The PDK used here is IHP SG13G2 with a modified .lib file: the timing, capacitance and power values were changed, while the .lef, .gds and wire RC files are unchanged. All results below are for the modified .lib, and differ from what the original PDK gives.

$ cat config.mk
export PLATFORM = ihp-sg13g2
export DESIGN_NAME = wb4_sync_fifo_n_to_1
export DESIGN_NICKNAME = d
export VERILOG_FILES = /design/src/rtl/wb4_sync_fifo_n_to_1.sv
export SDC_FILE = /design/constraint.sdc
export NUM_CORES = 1
export LEC_CHECK = 0
export BUFFER_PORTS_ARGS = -buffer_cell sg13g2_buf_4
export CELL_PAD_IN_SITES_DETAIL_PLACEMENT = 0
export CELL_PAD_IN_SITES_GLOBAL_PLACEMENT = 2
export CORE_AREA = 20 20 352 355
export DETAILED_ROUTE_END_ITERATION = 12
export DIE_AREA = 0 0 372 375
export LIB_FILES = /design/modified/sg13g2_stdcell_typ_1p20V_25C.lib
export PLACE_DENSITY_LB_ADDON = 0.1
export SLEW_MARGIN = 0
export SYNTH_ARGS = -nofsm -noshare
export SYNTH_HDL_FRONTEND = slang
export SYNTH_SLANG_ARGS = --single-unit
$ cat constraint.sdc
create_clock -name i_wb4_sclk -period 3.27 [get_ports i_wb4_sclk]
set_input_delay 0.654 -clock i_wb4_sclk [delete_from_list [all_inputs] [get_ports i_wb4_sclk]]
set_output_delay 0.654 -clock i_wb4_sclk [all_outputs]
set_load 0.03 [all_outputs]
$ cat src/rtl/wb4_sync_fifo_n_to_1.sv
// wb4_sync_fifo_n_to_1: single-clock Wishbone B4 pipelined FIFO. Each write
// takes one wide word of P_RATIO units, and each read returns one unit.
// Build option: define WB4_FIFO_N_TO_1_MSB_FIRST_EN to emit the most-significant
// unit of each word first. By default the least-significant unit comes first.
module wb4_sync_fifo_n_to_1 #(
  parameter int P_DATA_MSB = 7,
  parameter int P_RATIO    = 4,
  parameter int P_DEPTH    = 16
) (
  input  logic                                 i_wb4_sclk,
  input  logic                                 i_wb4_srst,
  input  logic                                 i_wb4_in_scyc,
  input  logic                                 i_wb4_in_sstb,
  output logic                                 o_wb4_in_sack,
  input  logic [P_RATIO*(P_DATA_MSB+1)-1:0]    i_wb4_in_sdata,
  output logic                                 o_wb4_in_sstall,
  input  logic                                 i_wb4_out_scyc,
  input  logic                                 i_wb4_out_sstb,
  output logic                                 o_wb4_out_sack,
  output logic [P_DATA_MSB:0]                  o_wb4_out_sdata,
  output logic                                 o_wb4_out_sstall,
  output logic [$clog2(P_DEPTH):0]             o_level
);

  localparam int UW = P_DATA_MSB + 1;
  localparam int WW = P_RATIO * UW;
  localparam int AW = $clog2(P_DEPTH);
  localparam int IW = $clog2(P_RATIO);

  logic [WW-1:0] mem [P_DEPTH];
  logic [AW:0]   wptr, rptr;
  logic [IW-1:0] uidx, sel;
  logic [WW-1:0] head;
  logic          empty, full, we, re, last;

  // Flags come only from registered pointers, so the stalls have no input path.
  assign empty = (wptr == rptr);
  assign full  = (wptr[AW-1:0] == rptr[AW-1:0]) && (wptr[AW] != rptr[AW]);

  assign we   = i_wb4_in_scyc & i_wb4_in_sstb & ~full;
  assign re   = i_wb4_out_scyc & i_wb4_out_sstb & ~empty;
  // P_RATIO is a power of 2, so "all ones" is the final unit of the word.
  assign last = &uidx;

`ifdef WB4_FIFO_N_TO_1_MSB_FIRST_EN
  // ~uidx equals P_RATIO-1-uidx because the index width is exactly log2(P_RATIO).
  assign sel = ~uidx;
`else
  assign sel = uidx;
`endif

  assign head = mem[rptr[AW-1:0]];

  assign o_wb4_in_sstall  = full;
  assign o_wb4_out_sstall = empty;
  assign o_level          = wptr - rptr;

  // Word storage. It has no reset, so its contents survive a reset.
  always_ff @(posedge i_wb4_sclk) begin
    if (we) mem[wptr[AW-1:0]] <= i_wb4_in_sdata;
  end

  // Pointers and unit index. The head word pops when its final unit is read.
  always_ff @(posedge i_wb4_sclk or posedge i_wb4_srst) begin
    if (i_wb4_srst) begin
      wptr <= '0;
      rptr <= '0;
      uidx <= '0;
    end else begin
      if (we) wptr <= wptr + 1'b1;
      if (re) begin
        uidx <= uidx + 1'b1;
        if (last) rptr <= rptr + 1'b1;
      end
    end
  end

  // Registered acknowledges and read data. The data register holds between reads.
  always_ff @(posedge i_wb4_sclk or posedge i_wb4_srst) begin
    if (i_wb4_srst) begin
      o_wb4_in_sack   <= 1'b0;
      o_wb4_out_sack  <= 1'b0;
      o_wb4_out_sdata <= '0;
    end else begin
      o_wb4_in_sack  <= we;
      o_wb4_out_sack <= re;
      if (re) o_wb4_out_sdata <= head[sel*UW +: UW];
    end
  end

endmodule
$ cat ihp-sg13g2_excerpts/config.mk
# From ihp-sg13g2/config.mk (excerpt)
# The design's config.mk overrides what is set with ?=.
export DONT_USE_CELLS += \
sg13g2_lgcp_1 \
sg13g2_sighold \
sg13g2_slgcp_1 \
sg13g2_dfrbp_2
export CORE_MARGIN ?= 17.5
export PLACE_DENSITY ?= 0.65
export MIN_ROUTING_LAYER    ?= Metal2
export MAX_ROUTING_LAYER    ?= Metal5
$ cat ihp-sg13g2_excerpts/tech.lef
# From ihp-sg13g2/lef/sg13g2_tech.lef (excerpt)
LAYER Metal1
  TYPE ROUTING ;
  DIRECTION HORIZONTAL ;
  PITCH 0.42 ;
  WIDTH 0.16 ;
END Metal1
LAYER Metal2
  TYPE ROUTING ;
  DIRECTION VERTICAL ;
  PITCH 0.48 ;
  WIDTH 0.20 ;
END Metal2
LAYER Metal3
  TYPE ROUTING ;
  DIRECTION HORIZONTAL ;
  PITCH 0.42 ;
  WIDTH 0.20 ;
END Metal3
LAYER Metal4
  TYPE ROUTING ;
  DIRECTION VERTICAL ;
  PITCH 0.48 ;
  WIDTH 0.20 ;
END Metal4
LAYER Metal5
  TYPE ROUTING ;
  DIRECTION HORIZONTAL ;
  PITCH 0.42 ;
  WIDTH 0.20 ;
END Metal5
# From ihp-sg13g2/lef/sg13g2_stdcell.lef (excerpt)
SITE CoreSite
  CLASS CORE ;
  SIZE 0.48 BY 3.78 ;
END CoreSite
$ cat ihp-sg13g2_excerpts/setRC.tcl
# From ihp-sg13g2/setRC.tcl (excerpt)
# Resistance in kohm and capacitance in pF, per um of wire. Final timing uses extracted values instead.
set_layer_rc -layer Metal2 -resistance 2.53519E-03 -capacitance 1.69121E-04
set_layer_rc -layer Metal3 -resistance 1.54329E-03 -capacitance 1.82832E-04
set_layer_rc -layer Metal4 -resistance 6.31424E-04 -capacitance 1.66454E-04
set_layer_rc -layer Metal5 -resistance 6.84051E-04 -capacitance 8.57431E-05
set_wire_rc -signal -resistance 2.07259E-03 -capacitance 1.73072E-04
set_wire_rc -clock -resistance 2.48603E-03 -capacitance 1.44812E-04
$ cat ihp-sg13g2_excerpts/modified/cells.lib
/* Modified .lib (not the original IHP SG13G2 values) */
/* An excerpt, not the whole library; the values are the modified ones that the flow read. Cells:
   for some kinds of gate, the type with the most total area after synthesis of run 1. It also
   covers part of the worst setup path after synthesis of run 1. Delay tables are given for some
   arcs of that path, cut to the rows and columns near its slews and loads. Further tables are
   examples, with their first few index points only. Everything else is left out. */
/* /design/modified/sg13g2_stdcell_typ_1p20V_25C.lib (modified) */
library (sg13g2_stdcell_typ_1p20V_25C) {
  delay_model : table_lookup;
  capacitive_load_unit (1,pf);
  leakage_power_unit : "1pW";
  time_unit : "1ns";
  voltage_unit : "1V";
  input_threshold_pct_fall : 50;
  input_threshold_pct_rise : 50;
  nom_voltage : 1.2;
  output_threshold_pct_fall : 50;
  output_threshold_pct_rise : 50;
  slew_lower_threshold_pct_fall : 20;
  slew_lower_threshold_pct_rise : 20;
  slew_upper_threshold_pct_fall : 80;
  slew_upper_threshold_pct_rise : 80;
  power_lut_template (POWER_7x7ds1) {
    variable_1 : input_transition_time;
    variable_2 : total_output_net_capacitance;
  }
  lu_table_template (TIMING_DELAY_7x7ds1) {
    variable_1 : input_net_transition;
    variable_2 : total_output_net_capacitance;
  }
  power_lut_template (passive_POWER_7x1ds1) {
    variable_1 : input_transition_time;
  }
  cell (sg13g2_a21oi_1) {
    area : 9.072;
    cell_leakage_power : 161.413;
    pin (Y) {
      direction : "output";
      function : "!((A1*A2)+B1)";
      timing () {
        related_pin : "A2";
        timing_sense : negative_unate;
        timing_type : combinational;
        cell_fall (TIMING_DELAY_7x7ds1) {
          index_1 ("0.0186, 0.0966, 0.174");
          index_2 ("0.001, 0.0234");
          values ( \
            "0.0472245, 0.149302", \
            "0.0783272, 0.18963", \
            "0.0987724, 0.224557" \
          );
        }
      }
    }
    pin (A1) {
      direction : "input";
      capacitance : 0.00379754;
    }
    pin (A2) {
      direction : "input";
      capacitance : 0.00384236;
    }
    pin (B1) {
      direction : "input";
      capacitance : 0.00362665;
    }
  }
  cell (sg13g2_and2_1) {
    area : 9.072;
    cell_leakage_power : 162.38;
    pin (X) {
      direction : "output";
      function : "(A*B)";
      timing () {
        related_pin : "A";
        timing_sense : positive_unate;
        timing_type : combinational;
        cell_rise (TIMING_DELAY_7x7ds1) {
          index_1 ("0.0186, 0.0966, 0.174");
          index_2 ("0.001, 0.0234");
          values ( \
            "0.0662975, 0.135082", \
            "0.0984872, 0.168245", \
            "0.119611, 0.190195" \
          );
        }
      }
    }
    pin (A) {
      direction : "input";
      capacitance : 0.00221203;
    }
    pin (B) {
      direction : "input";
      capacitance : 0.00220642;
    }
  }
  cell (sg13g2_buf_4) {
    area : 14.5152;
    pin (X) {
      direction : "output";
      function : "A";
      timing () {
        related_pin : "A";
        timing_sense : positive_unate;
        timing_type : combinational;
        cell_rise (TIMING_DELAY_7x7ds1) {
          index_1 ("0.0186, 0.0966");
          index_2 ("0.001, 0.0936");
          values ( \
            "0.0524384, 0.108389", \
            "0.0832959, 0.140122" \
          );
        }
      }
    }
    pin (A) {
      direction : "input";
      capacitance : 0.00336896;
    }
  }
  cell (sg13g2_buf_8) {
    area : 23.5872;
    cell_leakage_power : 658.056;
    pin (X) {
      direction : "output";
      function : "A";
      internal_power () {
        related_pin : "A";
        rise_power (POWER_7x7ds1) {
          index_1 ("0.0186, 0.0966");
          index_2 ("0.001, 0.1872, 0.312");
          values ( \
            "0.0250961, 0.0279663, 0.0281115", \
            "0.0246017, 0.0265878, 0.0272745" \
          );
        }
      }
    }
    pin (A) {
      direction : "input";
      capacitance : 0.00779486;
    }
  }
  cell (sg13g2_dfrbpq_1) {
    area : 48.9888;
    cell_leakage_power : 709.617;
    pin (Q) {
      direction : "output";
      function : "IQ";
      timing () {
        related_pin : "CLK";
        timing_sense : non_unate;
        timing_type : rising_edge;
        cell_rise (TIMING_DELAY_7x7ds1) {
          index_1 ("0.0186, 0.0966");
          index_2 ("0.001, 0.0234, 0.039");
          values ( \
            "0.135991, 0.192754, 0.230439", \
            "0.168678, 0.225941, 0.263727" \
          );
        }
      }
    }
    pin (CLK) {
      direction : "input";
      capacitance : 0.00265889;
      internal_power () {
        rise_power (passive_POWER_7x1ds1) {
          index_1 ("0.0186, 0.0966, 0.174");
          values ( \
            "0.00894791, 0.00863501, 0.00865639" \
          );
        }
      }
    }
    pin (D) {
      direction : "input";
      capacitance : 0.00136284;
    }
    pin (RESET_B) {
      direction : "input";
      capacitance : 0.00488319;
    }
    ff (IQ,IQN) {
      clear : "RESET_B'";
      clocked_on : "CLK";
      next_state : "D";
    }
  }
  cell (sg13g2_inv_1) {
    area : 5.4432;
    cell_leakage_power : 61.1131;
    pin (Y) {
      direction : "output";
      function : "!(A)";
      timing () {
        related_pin : "A";
        timing_sense : negative_unate;
        timing_type : combinational;
        cell_rise (TIMING_DELAY_7x7ds1) {
          index_1 ("0.0186, 0.0966, 0.174");
          index_2 ("0.001, 0.0234, 0.039");
          values ( \
            "0.0148066, 0.0611258, 0.0922586", \
            "0.02868, 0.0917129, 0.124086", \
            "0.0356107, 0.115942, 0.152091" \
          );
        }
      }
    }
    pin (A) {
      direction : "input";
      capacitance : 0.00309685;
    }
  }
  cell (sg13g2_mux2_1) {
    area : 18.144;
    cell_leakage_power : 369.509;
    pin (X) {
      direction : "output";
      function : "(!S*A0)+(S*A1)";
      timing () {
        related_pin : "A0";
        timing_sense : positive_unate;
        timing_type : combinational;
        cell_rise (TIMING_DELAY_7x7ds1) {
          index_1 ("0.0186, 0.0966, 0.174");
          index_2 ("0.001, 0.0234, 0.039");
          values ( \
            "0.0629876, 0.119291, 0.154682", \
            "0.0913016, 0.14787, 0.183338", \
            "0.110569, 0.16785, 0.203431" \
          );
        }
      }
      internal_power () {
        related_pin : "S";
        rise_power (POWER_7x7ds1) {
          index_1 ("0.0186, 0.0966, 0.174");
          index_2 ("0.001, 0.0234");
          values ( \
            "0.00707988, 0.00737675", \
            "0.00700864, 0.00729045", \
            "0.0069843, 0.00721089" \
          );
        }
      }
    }
    pin (A0) {
      direction : "input";
      capacitance : 0.00358691;
    }
    pin (A1) {
      direction : "input";
      capacitance : 0.00372115;
    }
    pin (S) {
      direction : "input";
      capacitance : 0.0065149;
    }
  }
  cell (sg13g2_nand2_1) {
    area : 7.2576;
    pin (Y) {
      direction : "output";
      function : "!(A*B)";
      timing () {
        related_pin : "B";
        timing_sense : negative_unate;
        timing_type : combinational;
        cell_fall (TIMING_DELAY_7x7ds1) {
          index_1 ("0.0186, 0.0966");
          index_2 ("0.001, 0.0234");
          values ( \
            "0.0206859, 0.0756233", \
            "0.0352197, 0.0973854" \
          );
        }
      }
    }
    pin (A) {
      direction : "input";
      capacitance : 0.00279935;
    }
    pin (B) {
      direction : "input";
      capacitance : 0.00288878;
    }
  }
  cell (sg13g2_nand2b_1) {
    area : 9.072;
    cell_leakage_power : 173.634;
    pin (Y) {
      direction : "output";
      function : "!(!A_N*B)";
    }
    pin (A_N) {
      direction : "input";
      capacitance : 0.00217491;
    }
    pin (B) {
      direction : "input";
      capacitance : 0.00293461;
    }
  }
  cell (sg13g2_nor2_1) {
    area : 7.2576;
    cell_leakage_power : 123.556;
    pin (Y) {
      direction : "output";
      function : "!(A+B)";
      timing () {
        related_pin : "A";
        timing_sense : negative_unate;
        timing_type : combinational;
        cell_rise (TIMING_DELAY_7x7ds1) {
          index_1 ("0.0186, 0.0966, 0.174");
          index_2 ("0.001, 0.0234, 0.039");
          values ( \
            "0.0482401, 0.198855, 0.3021", \
            "0.0754522, 0.234646, 0.338239", \
            "0.0902382, 0.265875, 0.37079" \
          );
        }
      }
    }
    pin (A) {
      direction : "input";
      capacitance : 0.00389207;
    }
    pin (B) {
      direction : "input";
      capacitance : 0.0037364;
    }
  }
  cell (sg13g2_o21ai_1) {
    area : 9.072;
    cell_leakage_power : 122.841;
    pin (Y) {
      direction : "output";
      function : "!((A1+A2)*B1)";
      timing () {
        related_pin : "A2";
        timing_sense : negative_unate;
        timing_type : combinational;
        cell_rise (TIMING_DELAY_7x7ds1) {
          index_1 ("0.0186, 0.0966");
          index_2 ("0.001, 0.0234");
          values ( \
            "0.0421083, 0.155782", \
            "0.0632861, 0.181434" \
          );
        }
      }
    }
    pin (A1) {
      direction : "input";
      capacitance : 0.00431558;
    }
    pin (A2) {
      direction : "input";
      capacitance : 0.00427597;
    }
    pin (B1) {
      direction : "input";
      capacitance : 0.00410833;
    }
  }
  cell (sg13g2_or4_1) {
    area : 14.5152;
    cell_leakage_power : 173.753;
    pin (X) {
      direction : "output";
      function : "(A+B+C+D)";
      timing () {
        related_pin : "A";
        timing_sense : positive_unate;
        timing_type : combinational;
        cell_rise (TIMING_DELAY_7x7ds1) {
          index_1 ("0.0186, 0.0966");
          index_2 ("0.001, 0.0234, 0.039");
          values ( \
            "0.052689, 0.107009, 0.141473", \
            "0.0862914, 0.140492, 0.174968" \
          );
        }
      }
    }
    pin (A) {
      direction : "input";
      capacitance : 0.00238082;
    }
    pin (B) {
      direction : "input";
      capacitance : 0.00229738;
    }
    pin (C) {
      direction : "input";
      capacitance : 0.00226724;
    }
    pin (D) {
      direction : "input";
      capacitance : 0.00219171;
    }
  }
  cell (sg13g2_tiehi) {
    area : 7.2576;
    cell_leakage_power : 54.5821;
    pin (L_HI) {
      direction : "output";
      function : "1";
    }
  }
  cell (sg13g2_xnor2_1) {
    area : 14.5152;
    cell_leakage_power : 188.924;
    pin (Y) {
      direction : "output";
      function : "!(A^B)";
      timing () {
        related_pin : "B";
        timing_sense : non_unate;
        timing_type : combinational;
        cell_rise (TIMING_DELAY_7x7ds1) {
          index_1 ("0.0186, 0.0966");
          index_2 ("0.001, 0.0234, 0.039, 0.0648");
          values ( \
            "0.0339408, 0.129751, 0.194568, 0.301577", \
            "0.0543162, 0.155681, 0.220706, 0.3278" \
          );
        }
      }
    }
    pin (A) {
      direction : "input";
      capacitance : 0.00657749;
    }
    pin (B) {
      direction : "input";
      capacitance : 0.00595332;
    }
  }
}
(results with the modified .lib)
; ---- The excerpt's cells in the synthesized netlist of run 1
[synth_cell_usage]
columns = cell, n, area_um2
row1 = dfrbpq_1, 534, 26160.0
row2 = mux2_1, 635, 11521.4
row3 = buf_8, 45, 1061.4
row4 = nor2_1, 103, 747.5
row5 = buf_4, 34, 493.5
row6 = xnor2_1, 16, 232.2
row7 = nand2b_1, 25, 226.8
row8 = nand2_1, 28, 203.2
row9 = o21ai_1, 22, 199.6
row10 = a21oi_1, 21, 190.5
row11 = and2_1, 13, 117.9
row12 = or4_1, 4, 58.1
row13 = inv_1, 7, 38.1
row14 = tiehi, 1, 7.3
row15 = types not in the excerpt (23), 288, 5627.9
row16 = all cells, 1776, 46885.5

; ---- Slew, load and delay along the worst setup path after synthesis of run 1
; Ideal clock, no wire load.
[synth_path_start]
path_kind = reg2out
launch_clk_at_ns = 0.0000
[synth_path_arcs]
columns = cell, arc, edges, in_slew_ns, fanout, load_pF, cell_delay_ns
row1 = dfrbpq_1, CLK->Q, rise->rise, 0.0000, 1, 0.0035, 0.1346
row2 = buf_4, A->X, rise->rise, 0.0233, 6, 0.0199, 0.0657
row3 = buf_4, A->X, rise->rise, 0.0276, 10, 0.0635, 0.0938
row4 = buf_4, A->X, rise->rise, 0.0582, 10, 0.0624, 0.1055
row5 = buf_4, A->X, rise->rise, 0.0578, 10, 0.0624, 0.1054
row6 = buf_4, A->X, rise->rise, 0.0578, 10, 0.0551, 0.1009
row7 = nand2_1, B->Y, rise->fall, 0.0528, 1, 0.0028, 0.0316
row8 = nand3_1, A->Y, fall->rise, 0.0190, 3, 0.0099, 0.0302
row9 = a21oi_1, A2->Y, rise->fall, 0.0375, 1, 0.0040, 0.0689
row10 = o21ai_1, A2->Y, fall->rise, 0.0499, 1, 0.0060, 0.0763
row11 = xnor2_1, B->Y, rise->rise, 0.0711, 1, 0.0300, 0.1747
[synth_path_end]
arrival_time_ns = 0.9875
required_time_ns = 2.6160
path_slack_ns = 1.6285

(results with the modified .lib)
==> run metrics, run 1 <==
layout cell share with drive strength beyond 1 6.995%; total global routing overflow 0; setup TNS 0 ps; Cells after Synth about 1,800; Slew @ Worst Pin roughly 770 ps; largest net degree at the start of global routing 17; Resized Gates After CTS 0; Max clock buf depth 3; syn avg cell area between 20 and 30 µm²; multi-input gate area in the final layout 17,500 µm²; post-route DRC violation count 0; Routed WL 91,410 µm; Iteration-0 DRC Markers 574; VDD IR-drop max 3576 µV; vias per std cell roughly 5.9; Setup violations, final 0; Die Wd around 370 µm; #FFs+latches synth between 500 and 600; die height about 380 µm; CTS tree built; end of the critical path o_wb4_out_sdata[7]; initial core utilization 42.98%; Fillers ~5,800; Main synth FF type dfrbpq_1; post-synthesis simple-gate area fraction 4.330%; CP Class reg -> reg; r2r startpoint rptr[0]; mapped cell area ~47,000 µm²; # H-tree levels 4; unrepaired setup endpoints after global routing false; top achievable clock speed around 440 MHz; Final nets about 2,500; # clock sinks roughly 530; failing checks fanout limit; first-pass GRT wire length between 100,000 and 150,000 µm; row cnt 87; Netlist cell types 37; post-synthesis xor/xnor area fraction less than 1%; Die ar. ~140,000 µm²; flop2flop setup slack between 900 and 1000 ps; max-cap viol count 0; CP Launch Type flop; I/O pins 55; status finished with violations; Skew-Pair Late Insertion Delay 240 ps; final core utilization roughly half; Setup Fix Bufs, Post-CTS 0; worst-path maximum fanout 8; min Tclk post-route approximately 2300 ps; core area between 100,000 and 150,000 µm²; Hold-fix buffers, CTS 0; Antenna Violating Nets Remaining 0; Ant. Diodes 0; required time of the critical path 3400 ps; largest family of logic cells by synthesized area multiplexers; clock transition at the registers of the reported paths 20 ps; Final Hold Vio Count 0; CP startpoint rptr[0]; Final HPWL DP roughly 70,000 µm; worst hold-check path type reg -> reg; Leak Pwr approximately 3800 nW; Pins Over Slew Limit 0; worst reg-to-reg path cell count 10; number of global-route vias before repair approximately 16,000; Seq. cell area roughly 26,000 µm²; Num CTS Buffers between 80 and 90; area grow syn2layout 15.69%; RR Endpoint o_wb4_out_sdata[7]; post-synthesis compound-gate area fraction between 1 and 1.5%; All-Layer GR Usage approximately 8.6%; Syn. warnings 1; via count 14,590; WP data arrival about 2400 ps; PwrDens 414.2 nW/µm²; post-synthesis mux area share between 30 and 40%; Worst Setup End Kind flop; GP Congestion about 0.48; clk root buf buf_16; total power draw about 0.022 W; Clock Skews a little over 10 ps; initial antenna violation count 0; Seq/Total Area, Yosys 55.80%; n_taps 0; mean routed wirelength per cell between 30 and 40 µm; slew margin rel. around 70%; IO buf count 54; max-fanout violation count 1; drt pass-1 iters 4; crit share post-route ~70%
[stage by stage]
| stage | area, µm² | setup slack (ps) | cells | hold slack (ps) |
|---|---|---|---|---|
| floorplan | 50590 | 1628 | 2287 | 255.5 |
| global placement | 49840 | 960.3 | 2361 | 263.2 |
| detailed placement | 49840 | 953.3 | 2361 | 263.1 |
| CTS | 54240 | 959.2 | 2459 | 263.7 |
| global route | 54240 | 853.1 | 2459 | 270.7 |
| finish | 54240 | 986.0 | 2459 | 265.2 |
[per-layer routing]
layer	up-vias	GRT usage, %	routed length (µm)
Metal1	7699	-	-
Metal2	6777	19.23	45590
Metal3	110	15.38	44900
Metal4	2	0.09260	920
Metal5	-	0	4
[area by class of cell]
class	instances	area share, %
Clock buffer	97	8.111
Sequential cell	534	48.23
Clock inverter	1	0.01338
Timing Repair Buffer	275	4.432
Multi-Input combinational cell	1031	32.26
Inverter	9	0.1037
Tie cell	512	6.850
[critical path, stage by stage (launching register included)]
cell      delay, ps
dfrbpq_1        320
buf_1           290
buf_1           180
buf_1           300
buf_1           270
mux2_1          140
nor2_1           40
nor3_1          360
a22oi_1         140
nand4_1          70
mux2_1           80
[report_power, final]
| group | total [W] | internal [W] | switching, W |
|---|---|---|---|
| Sequential | 0.0116 | 0.0104 | 0.00120 |
| Clock | 0.00493 | 0.00293 | 0.00200 |
| Combinational | 0.00593 | 0.00299 | 0.00295 |
| Total | 0.0225 | 0.0163 | 0.00615 |
[state kept, by name, summed over array words and instances, names as in the netlist]
register,flops
wptr,5
rptr,5
sel,2
o_wb4_out_sack,1
mem,512
o_wb4_out_sdata,8
o_wb4_in_sack,1
[cells in the final DEF, fill, tap and decap left out, types with 2 or more instances in the layout]
master / n
mux2_1: 635
dfrbpq_1: 534
tiehi: 512
buf_1: 212
nor2_1: 103
buf_16: 97
mux4_1: 80
buf_4: 54
nand2_1: 28
nand2b_1: 25
o21ai_1: 22
nor4_1: 22
a21oi_1: 21
xnor2_1: 16
and2_1: 13
a22oi_1: 11
nor3_1: 9
buf_2: 9
inv_1: 7
xor2_1: 5
nand3_1: 5
nand4_1: 5
a221oi_1: 5
nor2b_1: 4
or2_1: 4
or4_1: 4
nor3_2: 4
inv_2: 2
nor2b_2: 2
and3_1: 2
and4_1: 2
[worst min-delay path by stage]
stage	from	to	slack, ps	depth (start not counted)
after floorplan	mem[14][25]	mem[14][25]	260	1
after global placement	mem[4][13]	mem[4][13]	260	1
after detailed placement	wptr[4]	wptr[4]	260	1
after CTS	wptr[4]	wptr[4]	260	1
after global routing	wptr[4]	wptr[4]	270	1
final	wptr[4]	wptr[4]	270	1
[kinds of logic after synthesis]
logic type,Yosys count
xor+xnor,21
compound gates,60
flops,534
other cells,1
buf+inv,210
mux,715
simple gates,235
[synth_stat cells, types with 7 or more instances]
library cell  instances  area share, %
nand2_1              28           0.43
buf_2                20           0.39
mux2_1              635             25
and2_1               13           0.25
nor3_1                9           0.17
nor4_1               22           0.51
buf_1                84            1.3
buf_8                45            2.3
dfrbpq_1            534             56
buf_16               18            1.7
nor2_1              103            1.6
a21oi_1              21           0.41
xnor2_1              16           0.50
buf_4                34            1.1
a22oi_1              11           0.25
inv_1                 7          0.081
o21ai_1              22           0.43
mux4_1               80            6.5
nand2b_1             25           0.48
Note: power is estimated with default switching activity, not from simulation.
==> inputs of run 2 (changes only) <==
==> constraint.sdc (replaced) <==
create_clock -name i_wb4_sclk -period 2.3 [get_ports i_wb4_sclk]
set_input_delay 0.46 -clock i_wb4_sclk [delete_from_list [all_inputs] [get_ports i_wb4_sclk]]
set_output_delay 0.46 -clock i_wb4_sclk [all_outputs]
set_load 0.03 [all_outputs]
(results with the modified .lib)
==> run 2 against run 1 <==
- the run still ends with fanout limit unresolved
- cell area grew 0.52%
- clock-buffer cell count is the same
- clock power grew 42%
- die area is the same
- final cell count grew 0.81%
==> run metrics, run 2 (synthesized netlist as in run 1, its figures left out) <==
Iteration-0 DRC Markers ~540; largest net degree at the start of global routing 17; required time of the critical path around 2400 ps; commonest non-fill, non-tap cells in the layout mux2_1, dfrbpq_1, tiehi; slew margin rel. around 78%; clk root buf buf_16; IO buf count 54; post-route DRC violation count 0; max-cap viol count 0; vias per std cell about 6; Cell Area, Placed 50,120 µm²; drt pass-1 iters 5; Final HPWL DP about 70,000 µm; CTS tree built; WP data arrival ~2100 ps; final core utilization approximately half; Final nets approximately 2,500; Slew @ Worst Pin approximately 540 ps; Max clock buf depth 3; family with the most delay on the worst path buffers and inverters; die height about 380 µm; # H-tree levels 4; first-pass GRT wire length around 140,000 µm; most common cell after layout, fill and taps aside mux2_1; r2r startpoint rptr[0]; I/O pins between 50 and 60; min Tclk post-route 1958 ps; CP startpoint rptr[0]; PwrDens roughly 590 nW/µm²; Worst Hold End wptr[4]; clock transition at the registers of the reported paths ~20 ps; # clock sinks around 530; total global routing overflow 0; VDD IR-drop max around 10,000 µV; core area roughly 110,000 µm²; Clock Skews 5.703 ps; CP dominant cell by count buf_1; Setup Fix Bufs, Post-CTS 0; placed cell count approximately 2,400; layout cell share with drive strength beyond 1 ~8%; Non-Filler Instances around 2,500; Critical path buffers and inverters 4; Slowest Stage Delay on Critical Path 270 ps; Resized Gates After CTS 0; Worst Setup End Kind flop; Die ar. around 140,000 µm²; worst-path maximum fanout 8; Antenna Violating Nets Remaining 0; top achievable clock speed approximately 500 MHz; Routed WL between 90,000 and 100,000 µm; worst-path cell chain buf_2 -> buf_1 -> buf_1 -> buf_1 -> mux2_1 -> nor2_1 -> nor4_1 -> a22oi_1 -> nand4_1 -> and2_1; total power draw approximately 0.032 W; worst reg-to-reg path cell count 10; number of global-route vias before repair approximately 17,000; Ant. Diodes 0; max reg flops between 500 and 600; All-Layer GR Usage under 10%; CP Class reg -> reg; max-fanout violation count 1; Setup violations, final 0; n_taps 0; Num CTS Buffers 84; Hold-fix buffers, CTS 0; area of all placed cells without fillers 54,520 µm²; unrepaired setup endpoints after global routing false; row cnt a little under 90; setup TNS 0 ps; HP Start wptr[4]; Skew-Pair Late Insertion Delay approximately 240 ps; initial antenna violation count 0; mean routed wirelength per cell 38.22 µm; WHS Path Cells 1; Die Wd 372 µm; initial core utilization 42.98%; RR Endpoint o_wb4_out_sdata[5]; Pins Over Slew Limit 0; crit share post-route around 85%; Leak Pwr 3811 nW; failing checks fanout limit; Max stage delay cell, worst path dfrbpq_1; area grow syn2layout 16.29%; Final Hold Vio Count 0; flop2flop setup slack around 340 ps; CP Launch Type flop; worst hold-check path type reg -> reg; status finished with violations; via count 14,930; GP Congestion about 0.48
==> run 2: cell types whose count changed in the layout (fill, tap and decap cells not counted) <==
cell	previous run	this run
buf_1	212	206
buf_2	9	24
buf_4	54	62
buf_8	0	3
==> run 2: worst max path at each step <==
stage                              end  slack [ps]  depth (start not counted)
detailed placement  o_wb4_out_sdata[5]         310                         10
floorplan                   o_level[4]         850                         10
global route        o_wb4_out_sdata[5]         190                         10
finish              o_wb4_out_sdata[5]         340                         10
global placement    o_wb4_out_sdata[5]         290                         10
CTS                 o_wb4_out_sdata[5]         310                         10
==> run 2: layout make-up <==
cell class | count | area (µm²)
Tie cell | 512 | 3716
Clock buffer | 97 | 4400
Fill cell | 5802 | 54550
Sequential cell | 534 | 26160
Clock inverter | 1 | 7.258
Timing Repair Buffer | 295 | 2684
Multi-Input combinational cell | 1031 | 17500
Inverter | 9 | 56.25
==> run 2: worst reg2reg max path, stage by stage, from the launching register on <==
cell and delay (ps):
dfrbpq_1 270, buf_2 130, buf_1 210, buf_1 240
buf_1 230, mux2_1 130, nor2_1 40, nor4_1 260
a22oi_1 200, nand4_1 60, and2_1 80
==> run 2: where the power goes <==
part           internal (W)  switching [W]
Sequential           0.0148        0.00172
Combinational       0.00428        0.00430
Clock               0.00417        0.00284
Total                0.0232        0.00885
==> run 2: per-stage QoR <==
stage | hold slack [ps] | setup slack, ps
2_1_floorplan | 255.5 | 852.5
3_3_place_gp | 258.5 | 292.3
3_5_place_dp | 261.9 | 310.1
4_1_cts | 266.2 | 306.7
5_1_grt | 273.8 | 190.0
6_report | 266.7 | 341.8
==> run 2: metal layers <==
layer   wire [µm]  share of wire (%)  track usage (%)
Metal2      47890                 51            20.33
Metal3      45870                 48            15.73
Metal4        982                1.0                0
Metal5          0                  0                0
==> inputs of run 3 (changes only) <==
--- a/config.mk
+++ b/config.mk
@@ -13,7 +13,7 @@
 export DIE_AREA = 0 0 372 375
 export LIB_FILES = /design/modified/sg13g2_stdcell_typ_1p20V_25C.lib
 export PLACE_DENSITY_LB_ADDON = 0.1
-export SLEW_MARGIN = 0
+export SLEW_MARGIN = 20
 export SYNTH_ARGS = -nofsm -noshare
 export SYNTH_HDL_FRONTEND = slang
 export SYNTH_SLANG_ARGS = --single-unit
==> constraint.sdc (replaced) <==
create_clock -name i_wb4_sclk -period 1.95 [get_ports i_wb4_sclk]
set_input_delay 0.39 -clock i_wb4_sclk [delete_from_list [all_inputs] [get_ports i_wb4_sclk]]
set_output_delay 0.39 -clock i_wb4_sclk [all_outputs]
set_load 0.03 [all_outputs]
(results with the modified .lib)
==> run 3 against run 2 <==
- the flow still finishes with violations (fanout limit)
- clock power rose by 18%
- sequential share of layout area shrank 0.24 points
- final cell count increased by 0.61%
- sequential power increased by 18%
- clock skew increased by 7.1 ps
- setup slack lost 160 ps
- routed wire length decreased by 0.31%
- power up 18%
- register-to-register slack worse by 150 ps
- critical path depth down 2
- non-clock buffer count is 15 higher
- cell area grew 0.51%
- largest power group unchanged
==> run metrics, run 3 (synthesized netlist as in run 1, its figures left out) <==
unrepaired setup endpoints after global routing false; Clock Skews around 13 ps; Num CTS Buffers 84; Final HPWL DP 70,260 µm; Setup violations, final 0; Seq. cell area 26,160 µm²; NetSw 0.01039 W; status finished with violations; core area about 110,000 µm²; WP data arrival between 1000 and 1500 ps; I/O pins 55; initial core utilization approximately 43%; setup TNS 0 ps; # H-tree levels 4; Worst Setup End Kind output pin; commonest non-fill, non-tap cells in the layout mux2_1, dfrbpq_1, tiehi; worst-path maximum fanout 7; # clock sinks between 500 and 600; HP Start rptr[4]; clk root buf buf_16; drt pass-1 iters 4; Die Wd approximately 370 µm; area grow syn2layout 16.88%; post-route DRC violation count 0; PwrDens between 600 and 700 nW/µm²; CP Class reg -> out; Place WS 199.4 ps; die height approximately 380 µm; failing checks fanout limit; first-pass GRT wire length about 140,000 µm; Clock power frac between 20% and 30%; Iteration-0 DRC Markers about 570; Slew @ Worst Pin 493.5 ps; clock transition at the registers of the reported paths ~20 ps; CP startpoint rptr[0]; mean routed wirelength per cell ~38 µm; vias per std cell ~5.9; largest net degree at the start of global routing 17; r2r startpoint rptr[2]; Ant. Diodes 0; required time of the critical path ~1600 ps; GP Congestion slightly below 0.5; Int Power ~0.027 W; Leak Pwr between 3000 and 4000 nW; worst hold-check path type reg -> reg; number of global-route vias before repair 16,800; Setup Fix Bufs, Post-CTS 0; top achievable clock speed 565.9 MHz; Final Hold Vio Count 0; Resized Gates After CTS 0; Skew-Pair Late Insertion Delay ~240 ps; total power draw 0.03785 W; Final nets 2,520; initial antenna violation count 0; multi-input gate area in the final layout around 17,000 µm²; max reg flops 512; Max clock buf depth 3; layout cell share with drive strength beyond 1 a little under 10%; CTS tree built; max-fanout violation count 1; Pins Over Slew Limit 0; CP Launch Type flop; Switching Fraction a little over a quarter; row cnt 87; via count around 15,000; Routed WL between 90,000 and 100,000 µm; IO buf count 54; Hold-fix buffers, CTS 0; Seq pwr share around half; combinational share of power between 20% and 30%; VDD IR-drop max 16,010 µV; Die ar. 139,500 µm²; total global routing overflow 0; n_taps 0; Fillers ~5,900; min Tclk post-route 1767 ps; final setup margin 182.8 ps; All-Layer GR Usage 8.847%; max-cap viol count 0; slew margin rel. 80.32%; Antenna Violating Nets Remaining 0; crit share post-route roughly 91%; most common cell after layout, fill and taps aside mux2_1
## run 3: changes by cell type in the layout (fill, tap and decap cells not counted)
cell,previous run,this run
buf_8,3,6
buf_4,62,70
buf_2,24,57
buf_1,206,177
## run 3: metal layers
metal   global-route usage [%]  vias up  wire [µm]
Metal4                 0.05974        0       1123
Metal2                   19.89     6935      47410
Metal3                   15.76      127      45910
Metal1                       -     7766          -
Metal5                       0        -          0
## run 3: power by group through the flow
stage	sequential [W]	clock, W	combinational, W
3_3_place_gp	0.0194	0	0.0102
6_report	0.0194	0.00826	0.0102
4_1_cts	0.0195	0.00837	0.0103
2_1_floorplan	0.0188	0	0.00788
5_1_grt	0.0198	0.00876	0.0111
3_5_place_dp	0.0195	0	0.0102
## run 3: path summary, 6_finish.rpt
| kind | slack, ps | cells past startpoint | end |
|---|---|---|---|
| worst min-delay path | 260 | 1 | rptr[4] |
| worst min register to register | 260 | 1 | rptr[4] |
| min in group asynchronous | 440 | 2 | wptr[3] |
| worst max-delay path | 180 | 8 | o_level[4] |
| max in group asynchronous | 1130 | 4 | o_wb4_out_sdata[7] |
| worst max register to register | 190 | 7 | mem[12][14] |
## run 3: critical path, cell delays in order, from the launching register on
cell and delay, ps:
dfrbpq_1 210, buf_1 170, nor2b_1 270, o21ai_1 90
nand3_1 60, a21oi_1 80, o21ai_1 100, xnor2_1 80
buf_4 90
## run 3: cell type report
cell class / instances / share of cell area (%)
clock buffers: 97 / 8.029
clock inverters: 1 / 0.01324
inverters: 9 / 0.1026
multi-input cells: 1031 / 31.94
flip-flops and latches: 534 / 47.74
tie cells: 512 / 6.781
repair buffers: 310 / 5.400
## run 3: per-stage QoR
step / cells / hold slack [ps] / cell area, µm² / util (%)
global placement: 2396 / 252.4 / 50390 / 46.20
detailed placement: 2396 / 254.9 / 50390 / 46.20
CTS: 2494 / 255.4 / 54800 / 50.24
global route: 2494 / 224.3 / 54800 / 50.24
finish: 2494 / 261.6 / 54800 / 50.24
floorplan: 2287 / 255.5 / 50590 / -
